[src/rtl/uart_msg_scheduler.sv]
// uart_msg_scheduler: round-robin arbiter for three message requesters (ID, PICK,
// DUMP) that frames the granted message and streams it byte by byte into the
// UART TX engine over a valid/ready handshake.
//
// Ports:
//   clk, rst_n                  clock, synchronous active-low reset
//   id_req/pick_req/dump_req    1-cycle request pulses
//   node_char                   ASCII node code, latched with any request
//   zone_char                   ASCII zone code, latched with dump_req only
//   tx_data, tx_valid, tx_ready byte stream to the TX engine
//   busy                        high while in ARB, SEND or GAP
//   cur_msg                     message in flight: 0 none, 1 ID, 2 PICK, 3 DUMP
//   msg_done                    pulse after the final byte transfers
//   req_merged                  pulse when a request hits an already-pending one
//
// Parameters: UNIT_CHAR (unit digit in every message), GAP_CYCLES (idle cycles
// between messages, 0 = back-to-back).
// Optional feature macro: UART_NULL_TERM_EN appends an 8'h00 after '#'.

module uart_msg_scheduler #(
  parameter logic [7:0]  UNIT_CHAR  = 8'h32,
  parameter int unsigned GAP_CYCLES = 16
) (
  input  logic       clk,
  input  logic       rst_n,
  input  logic       id_req,
  input  logic       pick_req,
  input  logic       dump_req,
  input  logic [7:0] node_char,
  input  logic [7:0] zone_char,
  output logic [7:0] tx_data,
  output logic       tx_valid,
  input  logic       tx_ready,
  output logic       busy,
  output logic [1:0] cur_msg,
  output logic       msg_done,
  output logic       req_merged
);

  localparam int unsigned IDX_W = 4;
  localparam int unsigned GAP_W = (GAP_CYCLES > 0) ? $clog2(GAP_CYCLES + 1) : 1;
`ifdef UART_NULL_TERM_EN
  localparam int unsigned NT = 1;
`else
  localparam int unsigned NT = 0;
`endif

  localparam logic [1:0] T_ID   = 2'd0;
  localparam logic [1:0] T_PICK = 2'd1;
  localparam logic [1:0] T_DUMP = 2'd2;

  typedef enum logic [1:0] {S_IDLE, S_ARB, S_SEND, S_GAP} state_t;

  state_t             state_q, state_d;
  logic [2:0]         pend_q, pend_d;
  logic [1:0]         rr_q, rr_d;
  logic [2:0][7:0]    node_slot_q, node_slot_d;
  logic [7:0]         zone_slot_q, zone_slot_d;
  logic [1:0]         snap_type_q, snap_type_d;
  logic [7:0]         snap_node_q, snap_node_d;
  logic [7:0]         snap_zone_q, snap_zone_d;
  logic [IDX_W-1:0]   idx_q, idx_d;
  logic [GAP_W-1:0]   gap_q, gap_d;
  logic [7:0]         tx_data_d;
  logic               tx_valid_d, busy_d, msg_done_d, req_merged_d;
  logic [1:0]         cur_msg_d;
  logic [2:0]         req, clr, grant;

  // Byte i of message type t; bytes past '#' read as 8'h00 (null terminator).
  function automatic logic [7:0] msg_byte(input logic [1:0] t, input logic [7:0] n,
                                          input logic [7:0] z, input logic [3:0] i);
    logic [7:0] b;
    b = 8'h00;
    if (t == T_ID) begin
      case (i)
        4'd0: b = "G";  4'd1: b = "B";  4'd2: b = "I";  4'd3: b = UNIT_CHAR;
        4'd4: b = "-";  4'd5: b = n;    4'd6: b = "-";  4'd7: b = "#";
        default: b = 8'h00;
      endcase
    end else if (t == T_PICK) begin
      case (i)
        4'd0: b = "G";  4'd1: b = "B";  4'd2: b = UNIT_CHAR; 4'd3: b = "-";
        4'd4: b = n;    4'd5: b = "-";  4'd6: b = "P";  4'd7: b = "I";
        4'd8: b = "C";  4'd9: b = "K";  4'd10: b = "-"; 4'd11: b = "#";
        default: b = 8'h00;
      endcase
    end else begin
      case (i)
        4'd0: b = "G";  4'd1: b = "B";  4'd2: b = UNIT_CHAR; 4'd3: b = "-";
        4'd4: b = n;    4'd5: b = "-";  4'd6: b = z;    4'd7: b = "-";
        4'd8: b = "D";  4'd9: b = "U";  4'd10: b = "M"; 4'd11: b = "P";
        4'd12: b = "-"; 4'd13: b = "#";
        default: b = 8'h00;
      endcase
    end
    return b;
  endfunction

  // Index of the final byte for message type t.
  function automatic logic [3:0] last_idx(input logic [1:0] t);
    case (t)
      T_ID:    return 4'(7 + NT);
      T_PICK:  return 4'(11 + NT);
      default: return 4'(13 + NT);
    endcase
  endfunction

  // Round-robin pick: {valid, type}, scanning from ptr and wrapping DUMP -> ID.
  function automatic logic [2:0] rr_grant(input logic [1:0] ptr, input logic [2:0] p);
    logic [2:0] res;
    logic [1:0] c;
    res = 3'b000;
    c   = ptr;
    for (int k = 0; k < 3; k++) begin
      if (!res[2] && p[c]) res = {1'b1, c};
      c = (c == T_DUMP) ? T_ID : c + 2'd1;
    end
    return res;
  endfunction

  assign req   = {dump_req, pick_req, id_req};
  assign grant = rr_grant(rr_q, pend_q);

  // Next-state, datapath and output logic.
  always_comb begin
    state_d      = state_q;
    pend_d       = pend_q;
    rr_d         = rr_q;
    node_slot_d  = node_slot_q;
    zone_slot_d  = zone_slot_q;
    snap_type_d  = snap_type_q;
    snap_node_d  = snap_node_q;
    snap_zone_d  = snap_zone_q;
    idx_d        = idx_q;
    gap_d        = gap_q;
    tx_data_d    = tx_data;
    tx_valid_d   = tx_valid;
    cur_msg_d    = cur_msg;
    msg_done_d   = 1'b0;
    req_merged_d = 1'b0;
    clr          = 3'b000;

    case (state_q)
      S_IDLE: if (|pend_q) state_d = S_ARB;
      S_ARB: begin
        if (grant[2]) begin
          clr[grant[1:0]] = 1'b1;
          snap_type_d     = grant[1:0];
          snap_node_d     = node_slot_q[grant[1:0]];
          snap_zone_d     = zone_slot_q;
          cur_msg_d       = grant[1:0] + 2'd1;
          rr_d            = (grant[1:0] == T_DUMP) ? T_ID : grant[1:0] + 2'd1;
          idx_d           = '0;
          tx_data_d       = msg_byte(grant[1:0], node_slot_q[grant[1:0]], zone_slot_q, 4'd0);
          tx_valid_d      = 1'b1;
          state_d         = S_SEND;
        end else begin
          state_d = S_IDLE;
        end
      end
      S_SEND: begin
        if (tx_valid && tx_ready) begin
          if (idx_q == last_idx(snap_type_q)) begin
            idx_d      = '0;
            cur_msg_d  = 2'd0;
            msg_done_d = 1'b1;
            tx_valid_d = 1'b0;
            tx_data_d  = 8'h00;
            gap_d      = '0;
            state_d    = (GAP_CYCLES == 0) ? S_IDLE : S_GAP;
          end else begin
            idx_d     = idx_q + 4'd1;
            tx_data_d = msg_byte(snap_type_q, snap_node_q, snap_zone_q, idx_q + 4'd1);
          end
        end
      end
      S_GAP: begin
        if (gap_q == GAP_W'(GAP_CYCLES - 1)) state_d = S_IDLE;
        else                                 gap_d   = gap_q + GAP_W'(1);
      end
      default: state_d = S_IDLE;
    endcase

    // Request capture; a grant clearing the same type this cycle is not a merge.
    pend_d = pend_q & ~clr;
    for (int t = 0; t < 3; t++) begin
      if (req[t]) begin
        if (pend_q[t] && !clr[t]) req_merged_d = 1'b1;
        pend_d[t]      = 1'b1;
        node_slot_d[t] = node_char;
      end
    end
    if (dump_req) zone_slot_d = zone_char;

    busy_d = (state_d != S_IDLE);
  end

  // State and output registers.
  always_ff @(posedge clk) begin
    if (!rst_n) begin
      state_q     <= S_IDLE;
      pend_q      <= '0;
      rr_q        <= T_ID;
      node_slot_q <= '0;
      zone_slot_q <= '0;
      snap_type_q <= T_ID;
      snap_node_q <= '0;
      snap_zone_q <= '0;
      idx_q       <= '0;
      gap_q       <= '0;
      tx_data     <= '0;
      tx_valid    <= 1'b0;
      busy        <= 1'b0;
      cur_msg     <= '0;
      msg_done    <= 1'b0;
      req_merged  <= 1'b0;
    end else begin
      state_q     <= state_d;
      pend_q      <= pend_d;
      rr_q        <= rr_d;
      node_slot_q <= node_slot_d;
      zone_slot_q <= zone_slot_d;
      snap_type_q <= snap_type_d;
      snap_node_q <= snap_node_d;
      snap_zone_q <= snap_zone_d;
      idx_q       <= idx_d;
      gap_q       <= gap_d;
      tx_data     <= tx_data_d;
      tx_valid    <= tx_valid_d;
      busy        <= busy_d;
      cur_msg     <= cur_msg_d;
      msg_done    <= msg_done_d;
      req_merged  <= req_merged_d;
    end
  end

endmodule
[config.mk]
export PLATFORM = ihp-sg13g2
export DESIGN_NAME = uart_msg_scheduler
export DESIGN_NICKNAME = d
export VERILOG_FILES = /design/src/rtl/uart_msg_scheduler.sv
export SDC_FILE = /design/constraint.sdc
export NUM_CORES = 1
export LEC_CHECK = 0
export BUFFER_PORTS_ARGS = -buffer_cell sg13g2_buf_2
export CELL_PAD_IN_SITES_DETAIL_PLACEMENT = 1
export CELL_PAD_IN_SITES_GLOBAL_PLACEMENT = 2
export CORE_MARGIN = 25
export CORE_UTILIZATION = 36
export DETAILED_ROUTE_END_ITERATION = 10
export GPL_TIMING_DRIVEN = 1
export PLACE_DENSITY_LB_ADDON = 0.2
export SLEW_MARGIN = 5
export SYNTH_ARGS = -nofsm -noshare
export SYNTH_HDL_FRONTEND = slang
export SYNTH_SLANG_ARGS = --single-unit
[constraint.sdc]
create_clock -name clk -period 1.1 [get_ports clk]
set_input_delay 0.11 -clock clk [delete_from_list [all_inputs] [get_ports clk]]
set_output_delay 0.11 -clock clk [all_outputs]
set_load 0.03 [all_outputs]
[ihp-sg13g2_excerpts/config.mk]
# Some lines of ihp-sg13g2/config.mk
# The design's config.mk overrides what is set with ?=.
export DONT_USE_CELLS += \
sg13g2_lgcp_1 \
sg13g2_sighold \
sg13g2_slgcp_1 \
sg13g2_dfrbp_2
export CORE_MARGIN ?= 17.5
export PLACE_DENSITY ?= 0.65
export MIN_ROUTING_LAYER    ?= Metal2
export MAX_ROUTING_LAYER    ?= Metal5
[ihp-sg13g2_excerpts/tech.lef]
# Some lines of ihp-sg13g2/lef/sg13g2_tech.lef
LAYER Metal2
  TYPE ROUTING ;
  DIRECTION VERTICAL ;
  PITCH 0.48 ;
  WIDTH 0.20 ;
END Metal2
LAYER Metal3
  TYPE ROUTING ;
  DIRECTION HORIZONTAL ;
  PITCH 0.42 ;
  WIDTH 0.20 ;
END Metal3
LAYER Metal4
  TYPE ROUTING ;
  DIRECTION VERTICAL ;
  PITCH 0.48 ;
  WIDTH 0.20 ;
END Metal4
LAYER Metal5
  TYPE ROUTING ;
  DIRECTION HORIZONTAL ;
  PITCH 0.42 ;
  WIDTH 0.20 ;
END Metal5
# Some lines of ihp-sg13g2/lef/sg13g2_stdcell.lef
SITE CoreSite
  CLASS CORE ;
  SIZE 0.48 BY 3.78 ;
END CoreSite
[ihp-sg13g2_excerpts/setRC.tcl]
# Some lines of ihp-sg13g2/setRC.tcl
# kohm/um and pF/um, for estimates until the routed wires are extracted.
set_layer_rc -layer Metal2 -resistance 2.53519E-03 -capacitance 1.69121E-04
set_layer_rc -layer Metal3 -resistance 1.54329E-03 -capacitance 1.82832E-04
set_layer_rc -layer Metal4 -resistance 6.31424E-04 -capacitance 1.66454E-04
set_layer_rc -layer Metal5 -resistance 6.84051E-04 -capacitance 8.57431E-05
set_wire_rc -signal -resistance 2.07259E-03 -capacitance 1.73072E-04
set_wire_rc -clock -resistance 2.48603E-03 -capacitance 1.44812E-04
[ihp-sg13g2_excerpts/cells.lib]
/* Excerpt of the cell library that the flow read, with its values unchanged. Cells: for some kinds
   of gate, the type with the most total area after synthesis of the first run. It also covers part
   of the worst setup path after synthesis of the first run. Some of that path's arcs have their
   delay table, in full. Where several tables fit an arc's edges, the slowest sets its delay; tables
   that set no delay on this path are left out. The other tables are samples, cut to their first
   index points. Everything else is left out. */
/* ihp-sg13g2/lib/sg13g2_stdcell_typ_1p20V_25C.lib */
library (sg13g2_stdcell_typ_1p20V_25C) {
  delay_model : table_lookup;
  capacitive_load_unit (1,pf);
  leakage_power_unit : "1pW";
  time_unit : "1ns";
  voltage_unit : "1V";
  nom_temperature : 25;
  nom_voltage : 1.2;
  operating_conditions (sg13g2_stdcell_typ_1p20V_25C) {
    process : 1;
    temperature : 25;
    voltage : 1.2;
  }
  lu_table_template (TIMING_DELAY_7x7ds1) {
    variable_1 : input_net_transition;
    variable_2 : total_output_net_capacitance;
  }
  power_lut_template (passive_POWER_7x1ds1) {
    variable_1 : input_transition_time;
  }
  cell (sg13g2_a21oi_1) {
    area : 9.072;
    cell_leakage_power : 114.477;
    pin (Y) {
      direction : "output";
      function : "!((A1*A2)+B1)";
    }
    pin (A1) {
      direction : "input";
      capacitance : 0.00301392;
      rise_capacitance : 0.00298592;
      fall_capacitance : 0.00304192;
    }
    pin (A2) {
      direction : "input";
      capacitance : 0.00304949;
      rise_capacitance : 0.00309582;
      fall_capacitance : 0.00300316;
    }
    pin (B1) {
      direction : "input";
      capacitance : 0.00287829;
      rise_capacitance : 0.0029488;
      fall_capacitance : 0.00280779;
    }
  }
  cell (sg13g2_a221oi_1) {
    area : 14.5152;
    pin (Y) {
      direction : "output";
      function : "!((A1*A2)+(B1*B2)+C1)";
      timing () {
        related_pin : "B2";
        timing_sense : negative_unate;
        timing_type : combinational;
        when : "(A1 * !A2 * B1 * !C1)";
        cell_rise (TIMING_DELAY_7x7ds1) {
          index_1 ("0.0186, 0.0966, 0.174, 0.3294, 0.6408, 1.263, 2.5074");
          index_2 ("0.001, 0.0234, 0.039, 0.0648, 0.108, 0.18, 0.3");
          values ( \
            "0.107336, 0.3069, 0.444153, 0.670791, 1.05023, 1.68157, 2.73412", \
            "0.136267, 0.33759, 0.475176, 0.70241, 1.08132, 1.71433, 2.76564", \
            "0.157489, 0.364341, 0.502094, 0.729024, 1.10886, 1.74051, 2.79396", \
            "0.190059, 0.415989, 0.55627, 0.784059, 1.16386, 1.79589, 2.8489", \
            "0.23475, 0.5061, 0.657984, 0.894278, 1.27707, 1.90975, 2.9628", \
            "0.292029, 0.639331, 0.81966, 1.08393, 1.48967, 2.13348, 3.18669", \
            "0.375875, 0.83052, 1.06028, 1.38107, 1.84952, 2.54799, 3.6347" \
          );
        }
      }
    }
    pin (A1) {
      direction : "input";
      capacitance : 0.00296655;
      rise_capacitance : 0.00294125;
      fall_capacitance : 0.00299185;
    }
    pin (A2) {
      direction : "input";
      capacitance : 0.00300247;
      rise_capacitance : 0.00305076;
      fall_capacitance : 0.00295419;
    }
    pin (B1) {
      direction : "input";
      capacitance : 0.00292453;
      rise_capacitance : 0.00291621;
      fall_capacitance : 0.00293285;
    }
    pin (B2) {
      direction : "input";
      capacitance : 0.00302059;
      rise_capacitance : 0.00308525;
      fall_capacitance : 0.00295594;
    }
    pin (C1) {
      direction : "input";
      capacitance : 0.0028559;
      rise_capacitance : 0.00293337;
      fall_capacitance : 0.00277843;
    }
  }
  cell (sg13g2_buf_8) {
    area : 23.5872;
    pin (X) {
      direction : "output";
      function : "A";
      timing () {
        related_pin : "A";
        timing_sense : positive_unate;
        timing_type : combinational;
        cell_fall (TIMING_DELAY_7x7ds1) {
          index_1 ("0.0186, 0.0966, 0.174, 0.3294, 0.6408, 1.263, 2.5074");
          index_2 ("0.001, 0.1872, 0.312, 0.5184, 0.864, 1.44, 2.4");
          values ( \
            "0.0630408, 0.128584, 0.164302, 0.222447, 0.319423, 0.480942, 0.749679", \
            "0.100198, 0.166951, 0.202729, 0.260967, 0.357986, 0.519298, 0.787991", \
            "0.124937, 0.193854, 0.229647, 0.287936, 0.384826, 0.546217, 0.814808", \
            "0.160674, 0.234479, 0.270332, 0.328381, 0.425315, 0.58644, 0.855168", \
            "0.209615, 0.292884, 0.329405, 0.386781, 0.483137, 0.643491, 0.912004", \
            "0.270826, 0.368124, 0.405768, 0.465241, 0.5607, 0.720198, 0.98756", \
            "0.347584, 0.465706, 0.509064, 0.569767, 0.666411, 0.82741, 1.09411" \
          );
        }
      }
    }
    pin (A) {
      direction : "input";
      capacitance : 0.00856578;
      rise_capacitance : 0.00870885;
      fall_capacitance : 0.00842272;
    }
  }
  cell (sg13g2_dfrbpq_1) {
    area : 48.9888;
    cell_leakage_power : 510.516;
    pin (Q) {
      direction : "output";
      function : "IQ";
      timing () {
        related_pin : "CLK";
        timing_sense : non_unate;
        timing_type : rising_edge;
        cell_fall (TIMING_DELAY_7x7ds1) {
          index_1 ("0.0186, 0.0966, 0.174, 0.3294, 0.6408, 1.263, 2.5074");
          index_2 ("0.001, 0.0234, 0.039, 0.0648, 0.108, 0.18, 0.3");
          values ( \
            "0.154285, 0.209118, 0.243731, 0.300859, 0.396453, 0.555453, 0.820278", \
            "0.191894, 0.246853, 0.281603, 0.338701, 0.434144, 0.593605, 0.857955", \
            "0.217177, 0.272107, 0.306819, 0.363899, 0.459339, 0.618299, 0.883161", \
            "0.253708, 0.308658, 0.343414, 0.400468, 0.495945, 0.654813, 0.919667", \
            "0.304544, 0.359502, 0.394272, 0.451322, 0.546755, 0.705678, 0.97054", \
            "0.373717, 0.428682, 0.463415, 0.520528, 0.615938, 0.774976, 1.03977", \
            "0.460282, 0.51517, 0.549932, 0.607023, 0.702482, 0.861511, 1.12629" \
          );
        }
      }
    }
    pin (CLK) {
      direction : "input";
      capacitance : 0.00276968;
      rise_capacitance : 0.00296935;
      fall_capacitance : 0.00253673;
      internal_power () {
        rise_power (passive_POWER_7x1ds1) {
          index_1 ("0.0186, 0.0966");
          values ( \
            "0.0110468, 0.0106605" \
          );
        }
      }
    }
    pin (D) {
      direction : "input";
      capacitance : 0.00141962;
      rise_capacitance : 0.00140953;
      fall_capacitance : 0.00142972;
    }
    pin (RESET_B) {
      direction : "input";
      capacitance : 0.00508666;
      rise_capacitance : 0.00509659;
      fall_capacitance : 0.00507838;
    }
    ff (IQ,IQN) {
      clear : "RESET_B'";
      clocked_on : "CLK";
      next_state : "D";
    }
  }
  cell (sg13g2_nand2_1) {
    area : 7.2576;
    cell_leakage_power : 81.2456;
    pin (Y) {
      direction : "output";
      function : "!(A*B)";
    }
    pin (A) {
      direction : "input";
      capacitance : 0.00288593;
      rise_capacitance : 0.00292764;
      fall_capacitance : 0.00284422;
    }
    pin (B) {
      direction : "input";
      capacitance : 0.00297812;
      rise_capacitance : 0.00309603;
      fall_capacitance : 0.0028602;
    }
  }
  cell (sg13g2_o21ai_1) {
    area : 9.072;
    cell_leakage_power : 126.64;
    pin (Y) {
      direction : "output";
      function : "!((A1+A2)*B1)";
    }
    pin (A1) {
      direction : "input";
      capacitance : 0.00337155;
      rise_capacitance : 0.00346418;
      fall_capacitance : 0.00327892;
    }
    pin (A2) {
      direction : "input";
      capacitance : 0.0033406;
      rise_capacitance : 0.00352754;
      fall_capacitance : 0.00315366;
    }
    pin (B1) {
      direction : "input";
      capacitance : 0.00320963;
      rise_capacitance : 0.00329962;
      fall_capacitance : 0.00311964;
    }
  }
}
# Word level (Yosys, flattened, before mapping)
# Cells that the tools add are included.
dict set report op_classes {
  n_mux 62
  eq_ne 26
  n_addsub 5
  n_reduce_logical 27
  bitwise 2
  div 0
  shifts 0
  magnitude_cmp 5
  mul 0
}
# cell n
set ops {}
lappend ops {{$pmux 8 s11} 1}
lappend ops {{$pmux 8 s10} 1}
lappend ops {{$pmux 8 s7} 1}
lappend ops {{$mux 8} 6}
lappend ops {{$eq 4x4->1 const B} 6}
lappend ops {{$mux 2} 11}
lappend ops {{$mux 4} 5}
lappend ops {{$mux 1} 17}
lappend ops {{$bmux 8 s2} 1}
lappend ops {{$eq 4x3->1 const B} 4}
lappend ops {{$pmux 4 s2} 2}
lappend ops {{$pmux 8 s2} 1}
lappend ops {{$mux 3} 5}
lappend ops {{$mux 5} 3}
lappend ops {{$lt 2x3->1 const B} 4}
lappend ops {{$eq 2x2->1 const B} 5}
lappend ops {{$pmux 5 s2} 1}
lappend ops {{$eq 4x2->1 const B} 2}
lappend ops {{$ne 2x2->1 const B} 4}
lappend ops {{$pmux 2 s4} 1}
lappend ops {{$reduce_and 4->1} 2}
lappend ops {{$logic_and 1x1->1} 7}
lappend ops {{$add 2x1->2 const B} 3}
lappend ops {{$bmux 1 s2} 3}
lappend ops {{21 further kinds} 31}
dict set report totals {
  latch_bits 0
  romBits 0
  wordCells 145
  output_inout_bits 14
  regBits 80
  input_bits 22
  n_memories 0
  ramBits 0
}

# Longest topological paths before layout
# Gate-level depths: netlist of the first run.
dict set report logic_depth {
  word_depth 23
  mapped_depth 9
  mapped_depth_nobuf 5
}

# Worst setup path after synthesis of the first run
# OpenSTA, ideal clock, no wires.
dict set report synth_path {
  kind {register to register}
  from {register idx_q[2]}
  to {register busy}
  period_less_slack_ps 1061
  arrival_time_ps 934
  path_slack_ps 39
  n_path_buf 1
  stages_incl_launch_ff 7
  required_time_ps 974
  setup_ps 126
  path_cell_list {dfrbpq_1 -> buf_8 -> nor2b_2 -> mux2_2 -> a221oi_1 -> and2_1 -> a21oi_2}
}
dict set report synth_between {
  elab_chain_cells 5
}
# item line_no
set synth_rtl {}
lappend synth_rtl {{from (decl)} 62} ;# logic [IDX_W-1:0] idx_q, idx_d;
lappend synth_rtl {{from (signal assigned)} 226} ;# idx_q <= idx_d;
lappend synth_rtl {{$eq 4x4->1} 163} ;# if (idx_q == last_idx(snap_type_q)) begin
lappend synth_rtl {{$mux 2} 163}
lappend synth_rtl {{$mux 2} 162} ;# if (tx_valid && tx_ready) begin
lappend synth_rtl {{$pmux 2 s4} 143} ;# case (state_q)
lappend synth_rtl {{$reduce_bool 2->1} 195} ;# busy_d = (state_d != S_IDLE);
lappend synth_rtl {{to (signal assigned)} 230} ;# busy <= busy_d;
lappend synth_rtl {{to (decl)} 34} ;# output logic busy,
# Every way passes these cells.
# A chain may end at the register's enable or synchronous reset.

# Worst setup path after layout of the first run
dict set report layout_path {
  from {register idx_q[2]}
  to {register tx_data[1]}
}
dict set report layout_between {
  elab_chain_cells 9
  elab_cells_between_ends 27
  cone_classes {add/sub (1); eq/ne (14); mux (8); reduce/logical (4)}
}
# item line_no
set layout_rtl {}
lappend layout_rtl {{$add 4x1->4} 173} ;# tx_data_d = msg_byte(snap_type_q, snap_node_q, snap_zone_q, idx_q + 4'd1);
lappend layout_rtl {{$eq 4x4->1, or another cell as far along} 88} ;# case (i)
lappend layout_rtl {{$reduce_or 4->1 (no source line) / $reduce_or 3->1 (equally long branches)} --}
lappend layout_rtl {{$pmux 8 s11 / $pmux 8 s10 (equally long branches)} {88, 81}}
lappend layout_rtl {{$mux 8} 80} ;# end else if (t == T_PICK) begin
lappend layout_rtl {{$mux 8} 74} ;# if (t == T_ID) begin
lappend layout_rtl {{$mux 8 (*)} 163}
lappend layout_rtl {{$mux 8 (*)} 162}
lappend layout_rtl {{$pmux 8 s2 (*)} 143}
lappend layout_rtl {{to (signal assigned)} 228} ;# tx_data <= tx_data_d;
lappend layout_rtl {{to (decl)} 31} ;# output logic [7:0] tx_data,
# Every way passes the cells marked *; elsewhere a longest branch is shown, timed or not. The select of a mux whose other input is x is not followed.

# Use of the excerpt's cells after synthesis of the first run
# lib_cell n area_um2
set synth_cell_usage {}
lappend synth_cell_usage {dfrbpq_1 79 3870.1}
lappend synth_cell_usage {a21oi_1 76 689.5}
lappend synth_cell_usage {nand2_1 76 551.6}
lappend synth_cell_usage {o21ai_1 43 390.1}
lappend synth_cell_usage {a221oi_1 18 261.3}
lappend synth_cell_usage {buf_8 2 47.2}
lappend synth_cell_usage {{other types (31)} 248 2361.9}
lappend synth_cell_usage {total 542 8171.6}

# Cell delays on the worst setup path before layout of the first run
# OpenSTA, ideal clock, no wires.
dict set report synth_path_start {
  kind {register to register}
  launch_clk_at_ns 0.0000
}
# lib_cell pins edge_in_out input_slew_ns output_load_pF cell_delay_ns t_out_ns
set synth_arcs {}
lappend synth_arcs {dfrbpq_1 {CLK -> Q} {rise -> fall} 0.0000 0.0084 0.1635 0.1635}
lappend synth_arcs {buf_8 {A -> X} {fall -> fall} 0.0358 0.0189 0.0776 0.2410}
lappend synth_arcs {nor2b_2 {B_N -> Y} {fall -> fall} 0.0233 0.0205 0.0977 0.3387}
lappend synth_arcs {mux2_2 {A0 -> X} {fall -> fall} 0.0491 0.0090 0.1457 0.4844}
lappend synth_arcs {a221oi_1 {B2 -> Y} {fall -> rise} 0.0460 0.0148 0.2406 0.7250}
lappend synth_arcs {and2_1 {A -> X} {rise -> rise} 0.2513 0.0088 0.1594 0.8844}
lappend synth_arcs {a21oi_2 {A1 -> Y} {rise -> fall} 0.0554 0.0014 0.0501 0.9345}
dict set report synth_path_end {
  arrival_time_ns 0.9345
  required_time_ns 0.9739
  path_slack_ns 0.0394
}

==> metrics.md, run 1 <==
| Metric | Value |
|---|---|
| Crit-path slowest cell | `dfrbpq_2` |
| P_leak | `661 nW` |
| Vias | `4508` |
| Most frequent cells in the layout | `buf_1, tiehi, dfrbpq_1` |
| Core area | `22100 um^2` |
| Mean Syn Cell Area | `15.1 um^2` |
| Initial DRT Pass Iterations | `4` |
| DP Wirelength | `15100 um` |
| CP Cell Sequence | `buf_1 > nand2b_1 > buf_2 > a21o_1 > a22oi_1 > nor4_2 > nor4_1` |
| RSZ-0062 raised after global routing | `yes` |
| CP startpoint kind | `register` |
| CP Capture Type | `register` |
| Post-Layout Cell Count | `790` |
| Yosys reg bits | `79` |
| ANT cells | `0` |
| Setup Slack @ Placement | `-0.0631 ns` |
| Cell Area, Placed | `9640 um^2` |
| Drt first-iter violations | `205` |
| Skew final | `0.0142 ns` |
| Die area | `40300 um^2` |
| Max Cap Viol | `0` |
| CP max stage delay | `0.22 ns` |
| Footprint of the multi-input gates | `3890 um^2` |
| Power Density | `714 nW/um^2` |
| Die H | `201 um` |
| CTS Buffer Depth | `2` |
| Worst-path clk slew | `0.03 ns` |
| Gr usage total | `6.70%` |
| Overall power | `8.13 mW` |
| Mapped Area | `8170 um^2` |
| RD Place Congestion | `0.503` |
| Worst EP required | `1.26 ns` |
| Initial antenna violation count | `0` |
| Worst slew pin tran | `0.213 ns` |
| # Taps | `0` |
| Die Width | `201 um` |
| Total gr overflow | `0` |
| Vias in the first global route | `4689` |
| Share of layout cells above drive strength 1 | `22.5%` |
| NumNets Final | `813` |
| FF+latch area | `3890 um^2` |
| Vias/cell | `5.71` |
| Unique masters post-synth | `37` |
| Clk Latency, worst-skew pair | `0.30 ns` |
| Status | `finished, violations left` |
| Initial Util | `37.0%` |
| Worst min path class | `input pin to register` |
| Sink Count | `79` |
| Worst setup margin | `-0.00660 ns` |
| Detailed-route wire length | `20000 um` |
| Root Buffer | `buf_8` |
| Commonest non-fill, non-tap cell in the layout | `buf_1` |
| Sequential fraction of the synthesis area | `47.4%` |
| Synth Instances | `542` |
| Critical path class | `register to register` |
| WL Metal3 | `8250 um` |
| Largest net degree at the start of global routing | `17` |
| Violated checks | `max-fanout violations, negative setup slack` |
| Final Hold Viols | `0` |
| VDD IR max | `19.9 mV` |
| Finished layout cell area | `11400 um^2` |
| Worst EP arrival | `1.26 ns` |
| Syn. warnings | `1` |
| Worst hold margin | `0.0206 ns` |
| Setup TNS | `-0.0151 ns` |
| Metal4 Wirelength | `465 um` |
| TritonCTS clock tree | `built` |
| Max Slew Vio Count | `0` |
| Routed length on Metal2 | `11300 um` |
| Rows | `39` |
| # DRC | `0` |
| Antenna viol nets, final | `0` |
| Fill cells | `1555` |
| # setup viols final | `3` |
| Synthesis-to-finish area growth | `39.3%` |
| Crit path time final | `1.11 ns` |
| Placed Cells | `723` |
| Max_slew headroom | `91.5%` |
| Post-synth top flop | `dfrbpq_1` |
| CTS buffer count | `17` |
| Final Cycle Share | `101%` |
| Max-fanout violation count | `1` |
| Core Util, Final | `51.6%` |
| Peak Freq | `0.904 GHz` |
| First-pass GRT wire length | `30700 um` |
| CP max FO | `5` |
| H-tree depth | `4` |
| Num ports | `36` |
| WL/cell | `25.3 um` |
| IO Port Bufs | `35` |
-- worst max-delay path, delay by kind of cell, from the launching register on --
family                 cells  cell delay, ns
AO/OA/AOI/OAI              2            0.22
buffers and inverters      2            0.22
flip-flops                 1            0.22
AND/OR/NAND/NOR            3            0.30
-- synth_stat cells (all sizes together) (6+ instances only) --
cell	n	area share [%]
nand3b	12	1.9
nand3	19	2.1
a22oi	13	1.7
nand2	77	6.9
nor3	9	1.2
a21o	12	1.9
buf	49	5.9
o21ai	43	4.8
nor4	6	0.93
inv	20	1.4
nand2b	34	3.8
a221oi	18	3.2
dfrbpq	79	47
and2	8	0.89
nor2b	19	2.2
or2	6	0.67
a21oi	78	8.8
nor2	28	2.5
-- cells by family (layout without fill, tap and decap cells) --
logic type	count (synthesis)	in the layout	synth area share, %
AO/OA/AOI/OAI	164	164	20.4
XOR/XNOR	2	2	0.355
buffers and inverters	69	239	7.24
flip-flops	79	79	47.4
multiplexers	1	1	0.244
other	1	79	0.0888
AND/OR/NAND/NOR	226	226	24.4
-- state kept, by name, summed over array words and instances (netlist names) --
name and count:
node_slot_q 24, snap_node_q 8, snap_zone_q 8, tx_data 8, zone_slot_q 8, gap_q 5
idx_q 4, pend_q 3, cur_msg 2, snap_type_q 2, state_q 2, busy 1
msg_done 1, req_merged 1, rr_q 1, tx_valid 1
-- power by group --
group	total (mW)	switching (mW)	internal [mW]
Clock	3.10	0.924	2.18
Combinational	0.839	0.441	0.398
Sequential	4.19	0.0820	4.10
Total	8.13	1.45	6.68
-- cell type report --
type,count,share of cell area (%)
Inverter,20,0.972
Clock inverter,1,0.0478
Tie cell,79,5.04
Sequential cell,79,34.2
Timing Repair Buffer,201,19.0
Clock buffer,17,6.58
Multi-Input combinational cell,393,34.2
-- path summary, 6_finish.rpt --
check | startpoint | endpoint | slack, ns | depth (start not counted)
worst max-delay path | idx_q[2] | tx_data[1] | -0.007 | 7
worst min-delay path | node_char[2] | node_slot_q[10] | 0.02 | 3
worst max register to register | idx_q[2] | tx_data[1] | -0.007 | 7
worst min register to register | tx_data[7] | tx_data[7] | 0.29 | 2
-- metal layers --
layer / global-route usage (%) / share of wire, % / vias up
Metal5: 0 / 0 / -
Metal4: 0 / 2.3 / 0
Metal3: 10.2 / 41 / 75
Metal2: 17.4 / 56 / 2074
Metal1: - / - / 2359
-- timing repair --
item	CTS	global route
setup endpoints to repair	20	40
pin swaps	3	43
setup buffers	4	31
hold buffers	15	0
hold endpoints to repair	26	0
gates resized for setup	14	84
Power figures use the tool's default switching activity.
==> run 2: changes to the inputs <==
BUFFER_PORTS_ARGS = not set   (was -buffer_cell sg13g2_buf_2)
CORE_MARGIN = not set   (was 25)
CORE_UTILIZATION = 37   (was 36)
DONT_BUFFER_PORTS = 1   (was not set)
==> metrics.md, run 2 (same netlist as run 1, synthesis figures left out) <==
| Metric | Value |
|---|---|
| Status | `finished, violations left (unchanged)` |
| Violated checks | `negative hold slack, max-fanout violations, negative setup slack (was max-fanout violations, negative setup slack)` |
| Most frequent cells in the layout | `tiehi, nand2_1, a21oi_1 (was buf_1, tiehi, dfrbpq_1)` |
| Worst setup margin | `-0.0110 ns (was -0.00660 ns)` |
| CTS buffer count | `17 (unchanged)` |
| Detailed-route wire length | `19600 um (was 20000 um)` |
| WL Metal3 | `8380 um (was 8250 um)` |
| Critical path class | `register to register (unchanged)` |
| RSZ-0062 raised after global routing | `yes (unchanged)` |
| # DRC | `0 (unchanged)` |
| Total gr overflow | `0 (unchanged)` |
| Sink Count | `79 (unchanged)` |
| Peak Freq | `0.900 GHz (was 0.904 GHz)` |
| Fill cells | `1496 (was 1555)` |
| P_leak | `650 nW (was 661 nW)` |
| # setup viols final | `1 (was 3)` |
| Final Hold Viols | `17 (was 0)` |
| Die H | `184 um (was 201 um)` |
| Max Slew Vio Count | `0 (unchanged)` |
| Sequential Power Share | `52.5% (was 51.5%)` |
| Cell mode on critical path | `a21o_1` |
| Worst-path clk slew | `0.03 ns (about the same)` |
| VDD IR max | `12.4 mV (was 19.9 mV)` |
| Commonest non-fill, non-tap cell in the layout | `tiehi (was buf_1)` |
| CP Cell Sequence | `buf_8 > buf_1 > nor2_1 > a22oi_1 > a21o_1 > a21o_1 > a221oi_1 (was buf_1 > nand2b_1 > buf_2 > a21o_1 > a22oi_1 > nor4_2 > nor4_1)` |
| Worst EP required | `1.26 ns (about the same)` |
| Core area | `21300 um^2 (was 22100 um^2)` |
| Crit path buf inv count | `2 (unchanged)` |
| Metal4 Wirelength | `257 um (was 465 um)` |
| Final Cycle Share | `101% (about the same)` |
| CP max FO | `6 (was 5)` |
| ANT cells | `0 (unchanged)` |
| Vias | `4294 (was 4508)` |
| Core Util, Final | `50.5% (was 51.6%)` |
| Share of layout cells above drive strength 1 | `14.5% (was 22.5%)` |
| Largest net degree at the start of global routing | `26 (was 17)` |
| Die area | `33700 um^2 (was 40300 um^2)` |
| Initial DRT Pass Iterations | `4 (unchanged)` |
| Die Width | `184 um (was 201 um)` |
| Largest register FFs | `24 (unchanged)` |
| H-tree depth | `4 (unchanged)` |
| RD Place Congestion | `0.489 (was 0.503)` |
| First-pass GRT wire length | `30300 um (was 30700 um)` |
| Worst slew pin tran | `0.234 ns (was 0.213 ns)` |
| Cts hold-fix bufs | `31 (was 15)` |
| CP delay by family, top | `compound AO/OA/AOI/OAI gates (was simple AND/OR/NAND/NOR gates)` |
| Clk Latency, worst-skew pair | `0.30 ns (about the same)` |
| Worst EP arrival | `1.27 ns (was 1.26 ns)` |
| Top reg by flops | `node_slot_q (unchanged)` |
| Comb pwr share | `8.7% (was 10.3%)` |
| Max_slew headroom | `90.7% (was 91.5%)` |
| Max Cap Viol | `0 (unchanged)` |
| Max-fanout violation count | `1 (unchanged)` |
| Initial Util | `38.4% (was 37.0%)` |
| Rows | `38 (was 39)` |
| CP max stage delay | `0.21 ns (was 0.22 ns)` |
| Overall power | `8.02 mW (was 8.13 mW)` |
| Vias in the first global route | `4541 (was 4689)` |
| Setup Slack @ Placement | `-0.0670 ns (was -0.0631 ns)` |
| Sw frac | `17.7% (was 17.8%)` |
| Worst min path class | `input pin to register (unchanged)` |
| CP startpoint kind | `register (unchanged)` |
| CTS Buffer Depth | `2 (unchanged)` |
| Crit-path slowest cell | `dfrbpq_2 (unchanged)` |
| Synthesis-to-finish area growth | `31.7% (was 39.3%)` |
| Drt first-iter violations | `216 (was 205)` |
| WL/cell | `26.6 um (was 25.3 um)` |
| Switching pwr | `1.42 mW (was 1.45 mW)` |
| Finished layout cell area | `10800 um^2 (was 11400 um^2)` |
| Worst hold margin | `-0.0876 ns (was 0.0206 ns)` |
| # Taps | `0 (unchanged)` |
| Vias/cell | `5.83 (was 5.71)` |
| IO Port Bufs | `0 (was 35)` |
| Antenna viol nets, final | `0 (unchanged)` |
| Internal power | `6.60 mW (was 6.68 mW)` |
| Initial antenna violation count | `0 (unchanged)` |
| Clock network power share | `38.8% (was 38.2%)` |
| Root Buffer | `buf_8 (unchanged)` |
| Num ports | `36 (unchanged)` |
| NumNets Final | `760 (was 813)` |
| Cell Area, Placed | `9130 um^2 (was 9640 um^2)` |
| Power Density | `745 nW/um^2 (was 714 nW/um^2)` |
| TritonCTS clock tree | `built (unchanged)` |
| Gr usage total | `7.86% (was 6.70%)` |
| Crit path time final | `1.11 ns (about the same)` |
| Routed length on Metal2 | `11000 um (was 11300 um)` |
| DP Wirelength | `13800 um (was 15100 um)` |
| CP Capture Type | `register (unchanged)` |
| Skew final | `0.00881 ns (was 0.0142 ns)` |
[run 2: cell types whose count changed in the layout (fill, tap and decap cells not counted), sizes merged]
cell         before  now
buf             203  134
dlygate4sd3      15   31
[run 2: per-stage QoR]
stage	instances	TNS [ns]
5_1_grt	737	-0.532
3_5_place_dp	670	-0.998
2_1_floorplan	620	0
6_report	737	-0.0110
3_3_place_gp	670	-0.217
4_1_cts	722	-0.0142
[run 2: per-layer routing]
metal,global-route usage (%),up-vias,share of wire (%)
Metal1,-,2246,-
Metal4,0.0797,0,1.3
Metal5,0,-,0
Metal3,12.2,42,43
Metal2,20.0,2006,56
[run 2: final timing paths]
path	startpoint	to	slack, ns	cells after the start
max	idx_q[3]	tx_data[2]	-0.01	7
min	rst_n	tx_data[0]	-0.09	2
max reg2reg	idx_q[3]	tx_data[2]	-0.01	7
min reg2reg	zone_slot_q[1]	snap_zone_q[1]	0.29	2
[run 2: timing repair]
item                                   in CTS  in global routing
gates resized for setup                     8                 49
pin swaps                                   4                  9
cloned                                      0                  0
setup endpoints to repair                  23                 45
endpoints found under the hold margin      52                 17
setup buffers                               3                  8
[run 2: cell type report]
cell class	instances	area [um^2]	share of cell area, %
Sequential cell	79	3890	36.1
Multi-Input combinational cell	393	3800	35.3
Timing Repair Buffer	148	1640	15.2
Clock buffer	17	749	6.96
Tie cell	79	573	5.33
Inverter	20	112	1.05
Clock inverter	1	5.44	0.0506
[run 2: worst reg2reg max path, stage delays in order, from the launching register on]
cell	delay, ns
dfrbpq_2	0.21
buf_8	0.09
buf_1	0.09
nor2_1	0.10
a22oi_1	0.11
a21o_1	0.15
a21o_1	0.11
a221oi_1	0.13
[run 2: power groups by stage]
stage	sequential [mW]	combinational (mW)	clock, mW
3_5_place_dp	4.24	0.550	0
5_1_grt	4.23	0.779	3.30
6_report	4.21	0.697	3.11
3_3_place_gp	4.24	0.535	0
2_1_floorplan	4.21	0.400	0
4_1_cts	4.21	0.648	3.18
